File: config.mk
export PLATFORM = ihp-sg13g2
export DESIGN_NAME = root_mul
export DESIGN_NICKNAME = d
export VERILOG_FILES = /design/src/rtl/root_mul.sv
export SDC_FILE = /design/constraint.sdc
export NUM_CORES = 1
export LEC_CHECK = 0
export BUFFER_PORTS_ARGS = -buffer_cell sg13g2_buf_4
export CAP_MARGIN = 40
export CORE_MARGIN = 25
export CORE_UTILIZATION = 40
export DETAILED_ROUTE_END_ITERATION = 16
export PLACE_DENSITY = 0.57
export SYNTH_ARGS = -nofsm -noshare
export SYNTH_HDL_FRONTEND = slang
export SYNTH_SLANG_ARGS = --single-unit
File: constraint.sdc
create_clock -name clk -period 4 [get_ports clk]
set_input_delay 0.4 -clock clk [delete_from_list [all_inputs] [get_ports clk]]
set_output_delay 0.4 -clock clk [all_outputs]
set_load 0.05 [all_outputs]
File: src/rtl/root_mul.sv
// ---------------------------------------------------------------------------
// root_mul
//   Computes result = a * floor(root(b)) for an unsigned multiplicand a and an
//   unsigned radicand b. The root is a square root (mode_i = 1) or a cube root
//   (mode_i = 0). The root is found bit-serially, MSB first, by restoring trial
//   (one root bit per ROOT cycle). It is then multiplied by a using shift-add,
//   consuming one root bit per MUL cycle.
//
//   Sequence: IDLE -> LOAD (1 cycle) -> ROOT (R cycles) -> MUL (RW cycles)
//             -> IDLE.
//   RW = ceil(W/2). R = RW for square root, R = ceil(W/3) for cube root.
//
// Ports
//   clk     : clock, rising edge
//   rst     : asynchronous active-high reset
//   start   : request; accepted only in IDLE (busy low)
//   mode_i  : 1 = square root, 0 = cube root (latched at acceptance)
//   a_i     : multiplicand, W bits (latched at acceptance)
//   b_i     : radicand, W bits (latched at acceptance)
//   busy    : high while an operation is in progress
//   done    : one-cycle pulse when result updates
//   result  : a * floor(root(b)), W+RW bits, held between completions
//
// Configuration macro
//   ROOT_MUL_ZERO_SKIP_EN : when defined, the MUL phase is skipped if the
//   latched a or the computed root is zero. result becomes 0 and done still
//   pulses.
// ---------------------------------------------------------------------------
module root_mul #(
    parameter int unsigned W = 8
) (
    input  logic                       clk,
    input  logic                       rst,
    input  logic                       start,
    input  logic                       mode_i,
    input  logic [W-1:0]               a_i,
    input  logic [W-1:0]               b_i,
    output logic                       busy,
    output logic                       done,
    output logic [W+(W+1)/2-1:0]       result
);

    localparam int unsigned RW  = (W + 1) / 2;   // root width / square-root cycles
    localparam int unsigned R3  = (W + 2) / 3;   // cube-root cycles
    localparam int unsigned PW  = W + RW;        // product width
    localparam int unsigned TW  = 3 * RW;        // width holding trial^3 exactly
    localparam int unsigned CW  = $clog2(RW + 1);

    typedef enum logic [1:0] {
        IDLE,
        LOAD,
        ROOT,
        MUL
    } state_t;

    state_t          state_q;
    state_t          state_d;

    logic [W-1:0]    a_q;
    logic [W-1:0]    b_q;
    logic            mode_q;
    logic [RW-1:0]   root_q;
    logic [PW-1:0]   mcand_q;
    logic [PW-1:0]   acc_q;
    logic [CW-1:0]   cnt_q;

    logic [RW-1:0]   trial;
    logic [TW-1:0]   trial_ext;
    logic [TW-1:0]   trial_sq;
    logic [TW-1:0]   trial_cb;
    logic [TW-1:0]   trial_pow;
    logic [RW-1:0]   root_nxt;
    logic [PW-1:0]   acc_nxt;
    logic            cnt_zero;
    logic            skip;

    assign busy     = (state_q != IDLE);
    assign cnt_zero = (cnt_q == '0);

    // Restoring trial: tentatively set the current root bit. Keep it only
    // if trial^k still fits under the radicand. Otherwise the previous root
    // is kept (restored).
    always_comb begin
        trial     = root_q | (RW'(1) << cnt_q);
        trial_ext = TW'(trial);
        trial_sq  = trial_ext * trial_ext;
        trial_cb  = trial_sq * trial_ext;
        trial_pow = mode_q ? trial_sq : trial_cb;
        root_nxt  = (trial_pow <= TW'(b_q)) ? trial : root_q;
    end

    // Shift-add step: root_q is consumed LSB first while the multiplicand
    // shifts left.
    always_comb begin
        acc_nxt = acc_q;
        if (root_q[0]) begin
            acc_nxt = acc_q + mcand_q;
        end
    end

`ifdef ROOT_MUL_ZERO_SKIP_EN
    always_comb begin
        skip = (state_q == ROOT) && cnt_zero &&
               ((a_q == '0) || (root_nxt == '0));
    end
`else
    assign skip = 1'b0;
`endif

    // Next-state logic
    always_comb begin
        state_d = state_q;
        case (state_q)
            IDLE: begin
                if (start) begin
                    state_d = LOAD;
                end
            end
            LOAD: begin
                state_d = ROOT;
            end
            ROOT: begin
                if (cnt_zero) begin
                    state_d = skip ? IDLE : MUL;
                end
            end
            MUL: begin
                if (cnt_zero) begin
                    state_d = IDLE;
                end
            end
            default: begin
                state_d = IDLE;
            end
        endcase
    end

    // State register
    always_ff @(posedge clk or posedge rst) begin
        if (rst) begin
            state_q <= IDLE;
        end else begin
            state_q <= state_d;
        end
    end

    // Datapath registers
    always_ff @(posedge clk or posedge rst) begin
        if (rst) begin
            a_q     <= '0;
            b_q     <= '0;
            mode_q  <= 1'b0;
            root_q  <= '0;
            mcand_q <= '0;
            acc_q   <= '0;
            cnt_q   <= '0;
            result  <= '0;
            done    <= 1'b0;
        end else begin
            done <= 1'b0;
            case (state_q)
                IDLE: begin
                    if (start) begin
                        a_q    <= a_i;
                        b_q    <= b_i;
                        mode_q <= mode_i;
                    end
                end
                LOAD: begin
                    root_q  <= '0;
                    acc_q   <= '0;
                    mcand_q <= PW'(a_q);
                    cnt_q   <= mode_q ? CW'(RW - 1) : CW'(R3 - 1);
                end
                ROOT: begin
                    root_q <= root_nxt;
                    if (cnt_zero) begin
                        cnt_q <= CW'(RW - 1);
                        if (skip) begin
                            result <= '0;
                            done   <= 1'b1;
                        end
                    end else begin
                        cnt_q <= cnt_q - 1'b1;
                    end
                end
                MUL: begin
                    acc_q   <= acc_nxt;
                    mcand_q <= mcand_q << 1;
                    root_q  <= root_q >> 1;
                    if (cnt_zero) begin
                        result <= acc_nxt;
                        done   <= 1'b1;
                    end else begin
                        cnt_q <= cnt_q - 1'b1;
                    end
                end
                default: begin
                    root_q <= '0;
                end
            endcase
        end
    end

endmodule

Word-level counts from Yosys, hierarchy flattened

Cells that the tools add are included.

Equal/unequal tests: 8
Shift operators: 1
$lt $le $gt $ge: 1
$add $sub $neg: 2
Muxes and demuxes: 16
Bitwise gates (word level): 1
Reductions and logical operators: 10
Multipliers: 2

Operators by type and width:

| kind                                              | count |
|---|---|
| case mux 12 bit (2 select lines)                  | 2 |
| two-way mux 12 bit                                | 2 |
| adder 12 bit                                      | 1 |
| <= comparator 12 x 8 -> 1 bit                     | 1 |
| multiplier 8 x 4 -> 12 bit                        | 1 |
| case mux 4 bit (3 select lines)                   | 1 |
| inequality test 2 bit (second input constant)     | 5 |
| case mux 3 bit (3 select lines)                   | 1 |
| multiplier 4 x 4 -> 8 bit                         | 1 |
| case mux 2 bit (4 select lines)                   | 1 |
| AND reduction 2 bit                               | 4 |
| two-way mux 2 bit                                 | 3 |
| two-way mux 3 bit                                 | 2 |
| == test 2 bit (second input constant)             | 2 |
| two-way mux 4 bit                                 | 1 |
| bitwise OR 4 bit                                  | 1 |
| nonzero test 2 bit                                | 2 |
| << shifter 1 x 3 -> 4 bit (first input constant)  | 1 |
| zero test 3 bit                                   | 1 |
| two-way mux 1 bit                                 | 3 |
| AND reduction 3 bit                               | 1 |
| nonzero test 3 bit                                | 1 |
| subtractor 3 x 1 -> 3 bit (second input constant) | 1 |
| == test 2 x 1 -> 1 bit (second input constant)    | 1 |
| zero test 2 bit                                   | 1 |

Bits in registers: 63
Bits of input ports: 20
Logic and storage cells: 51
Output and inout port bits: 14

Longest topological paths before layout

Word-level depth: 8
Mapped depth: 11
Depth with buffers taken out: 9

Worst setup path before layout

No wires, ideal clock.

Path type: register to register
From: register acc_q[0]
To: register acc_q[9]
Clock period less this slack: 1,667 ps
Arrival: 1,548 ps
Path slack: 2,333 ps
Path buffers: 2
Library setup time: 119 ps
Cell stages (with the launch flop): 12
Required time: 3,881 ps
Cell sequence: dfrbpq_1 buf_16 a21oi_2 o21ai_1 a221oi_1 buf_4 a221oi_1 or4_2 and3_1 o21ai_1 mux2_1 a21o_1

Cells in the longest elaborated chain, start to end: 3

RTL lines:

| what                             | RTL line | text |
|---|---|---|
| from (decl)                      | 64       | `logic [PW-1:0] acc_q;` |
| from (signal assigned)           | 188      | `acc_q <= acc_nxt;` |
| adder 12 bit                     | 97       | `acc_nxt = acc_q + mcand_q;` |
| two-way mux 12 bit               | 96       | `if (root_q[0]) begin` |
| case mux 12 bit (2 select lines) | 161      | `case (state_q)` |

Every way passes these cells.
A chain may end at the register's enable or synchronous reset.

Worst setup path in the final report

Ends and elaborated chain as after synthesis.

==> summary.txt <==
Area grow syn2layout - 8.22%
Sequential share of the synthesized area - 40.8%
TritonCTS Buffers - 17
Ratio of cells with drive above 1 in the final layout - 11.4%
Antenna-violating nets left - 0
Final Max Slew Viols - 0
Pwr/cell area - 419 nW/um^2
Global router's overall resource usage - 5.40%
Post-cts hold buffer count - 0
Row Count - 36
Clock sink total - 63
Initial antenna violation count - 0
Tmin final - 1.95 ns
Slew @ Worst Pin - 0.395 ns
Final core utilization - 44.0%
Postcts setup bufs - 0
Ys Warns - 1
Cells along the critical path - a21oi_2 > o21ai_1 > a221oi_1 > a221oi_1 > or4_2 > and3_1 > o21ai_1 > mux2_1 > a21o_1
Crit path DAT - 2.16 ns
Fin area - 8190 sq um
Post-cts gate resize count - 0
Pins over their fanout limit - 1
Setup crit end kind - flop
Hold Vio Cnt, Final - 0
Final wirelength - 13900 um
Die Wd - 188 um
GP Congestion - 0.476
DR WL Metal3 - 6850 um
Diodes inserted - 0
Average routed wire per standard cell - 25.1 um
Syn Inst Count - 503
Power, Total - 3.43 mW
Place WS - 2.11 ns
Failing checks - fanout limit
Worst Clk Skew - 0.00738 ns
H-tree Lvls - 4
Avg Inst Size Synth - 15.0 sq um
Max stage delay cell, worst path - a221oi_1
Fmax - 514 MHz
Area leader, netlist - dfrbpq_1
Outcome - finished with violations
Final WS setup - 2.05 ns
Top routing layer in use - Metal5
Worst-path maximum fanout - 7
Core area - 18600 sq um
First-pass GRT wire length - 22500 um
Fin cells - 554
Worst hold margin - 0.255 ns
Share of the synthesized area in the top cell type - 40.8%
Metal4 routed WL - 245 um
Netlist Area Pre-Place - 7570 sq um
Clock transition at the registers of the reported paths - 0.03 ns
GRT overflow - 0
Worst path max stage delay - 0.36 ns
Rel. slew slack - 84.3%
Placed insts - 536
Metal2 WL - 6810 um
VDD IR max - 5480 uV
Synth area leaders - dfrbpq_1 (41%), mux2_1 (6.7%), o21ai_1 (6.6%)
CTS tree - built
Yosys cell types - 38
Max Root-Sink Buffers - 2
DR vias - 3584
Critical Path RT - 4.21 ns
Tap cells - 0
Max Cap Viol - 0
Sum Neg Setup Slack - 0 ns
Post-Syn Nets - 523
Final period util - 48.7%
Residual DRC count - 0
FF+latch count, synth - 63
Post-DR vias/cell - 6.47
DRT iter0 DRCs - 160
Post-DP HPWL - 10700 um
Largest net degree at the start of global routing - 17
Root Buffer - buf_4
Setup violations, final - 0
P_leak - 690 nW
Crit Path Class - reg2reg
Drt pass-1 iters - 4
Placed inst area - 7790 sq um
RSZ-0062 raised after global routing - false
Worst setup SP type - flop
Clk Latency, worst-skew pair - 0.33 ns
Number of global-route vias before repair - 3595
Starting Density - 40.7%
Die area - 35200 sq um
Buffers added on ports - 33
Min-delay worst type - in2reg
Die height - 188 um
I/O pin cnt - 34
Layout net count - 575
==> synthesized netlist by cell type, drive strengths merged <==
master / instances
buf: 45
dfrbpq: 63
or4: 2
nand2: 62
nor3: 18
nor2: 42
xnor2: 9
and4: 4
nand4: 6
or3: 4
a21o: 10
nand3b: 5
a221oi: 10
a22oi: 17
nor2b: 5
inv: 33
nand3: 7
and2: 11
nor4: 6
mux2: 28
xor2: 9
o21ai: 55
a21oi: 36
or2: 9
and3: 4
nand2b: 3
==> layer usage <==
| layer | global-route usage (%) | vias up |
|---|---|---|
| Metal2 | 12.2 | 1642 |
| Metal5 | 0 | - |
| Metal4 | 0 | 2 |
| Metal3 | 9.66 | 65 |
| Metal1 | - | 1875 |
==> sequential cells by signal (all words and copies together) (netlist names) <==
name	flops
a_q	8
mode_q	1
cnt_q	3
root_q	4
mcand_q	12
b_q	8
acc_q	12
done	1
result	12
state_q	2
==> critical path: cells and delay by family (launching register included) <==
| kind | cells | cell delay (ns) |
|---|---|---|
| multiplexers | 1 | 0.20 |
| AND/OR/NAND/NOR | 2 | 0.38 |
| flip-flops | 1 | 0.23 |
| AO/OA/AOI/OAI | 6 | 1.01 |
==> cell type report <==
type | instances | area (sq um)
clock buffers | 17 | 392
multi-input cells | 362 | 3720
inverters | 33 | 183
flip-flops and latches | 63 | 3090
clock inverters | 1 | 5.44
fillers | 1156 | 10400
repair buffers | 78 | 806
==> cells by family (layout without fill, tap and decap cells) <==
kind of cell              after synthesis  in the layout  share of synthesized area, %
buffers and inverters                  78            129                          10.1
DFF                                    63             63                          40.8
AOI/OAI and AO/OA                     128            128                          17.1
and+or+nand+nor                       188            188                          21.9
muxes                                  28             28                          6.71
xor gates and xnor gates               18             18                          3.45
==> power breakdown <==
part | switching [mW] | total (mW) | internal, mW
logic | 0.890 | 1.52 | 0.633
clock network | 0.178 | 0.480 | 0.301
registers | 0.180 | 1.43 | 1.25
==> layout by cell type (no fill, tap or decap), types with 11 or more instances in the layout <==
cell type  count
nand2_1       62
and2_1        11
nor3_1        16
buf_1         45
nor2_1        41
dfrbpq_1      63
a21oi_1       34
o21ai_1       55
mux2_1        28
a22oi_1       17
buf_4         34
inv_1         32
buf_8         16
==> final timing paths <==
check                                      start                      to  slack, ns  depth (start not counted)
setup / recovery            acc_q[0]$_DFFE_PP0P_    acc_q[9]$_DFFE_PP0P_       2.05                          9
hold / removal                            a_i[6]      a_q[6]$_DFFE_PP0P_       0.26                          2
setup reg to reg            acc_q[0]$_DFFE_PP0P_    acc_q[9]$_DFFE_PP0P_       2.05                          9
hold reg to reg            result[9]$_DFFE_PP0P_   result[9]$_DFFE_PP0P_       0.28                          2
max in group asynchronous                    rst    acc_q[5]$_DFFE_PP0P_       2.78                          5
min in group asynchronous                    rst  state_q[1]$_DFFE_PP0P_       0.35                          2
No activity file was read; power rests on OpenSTA's default activity.
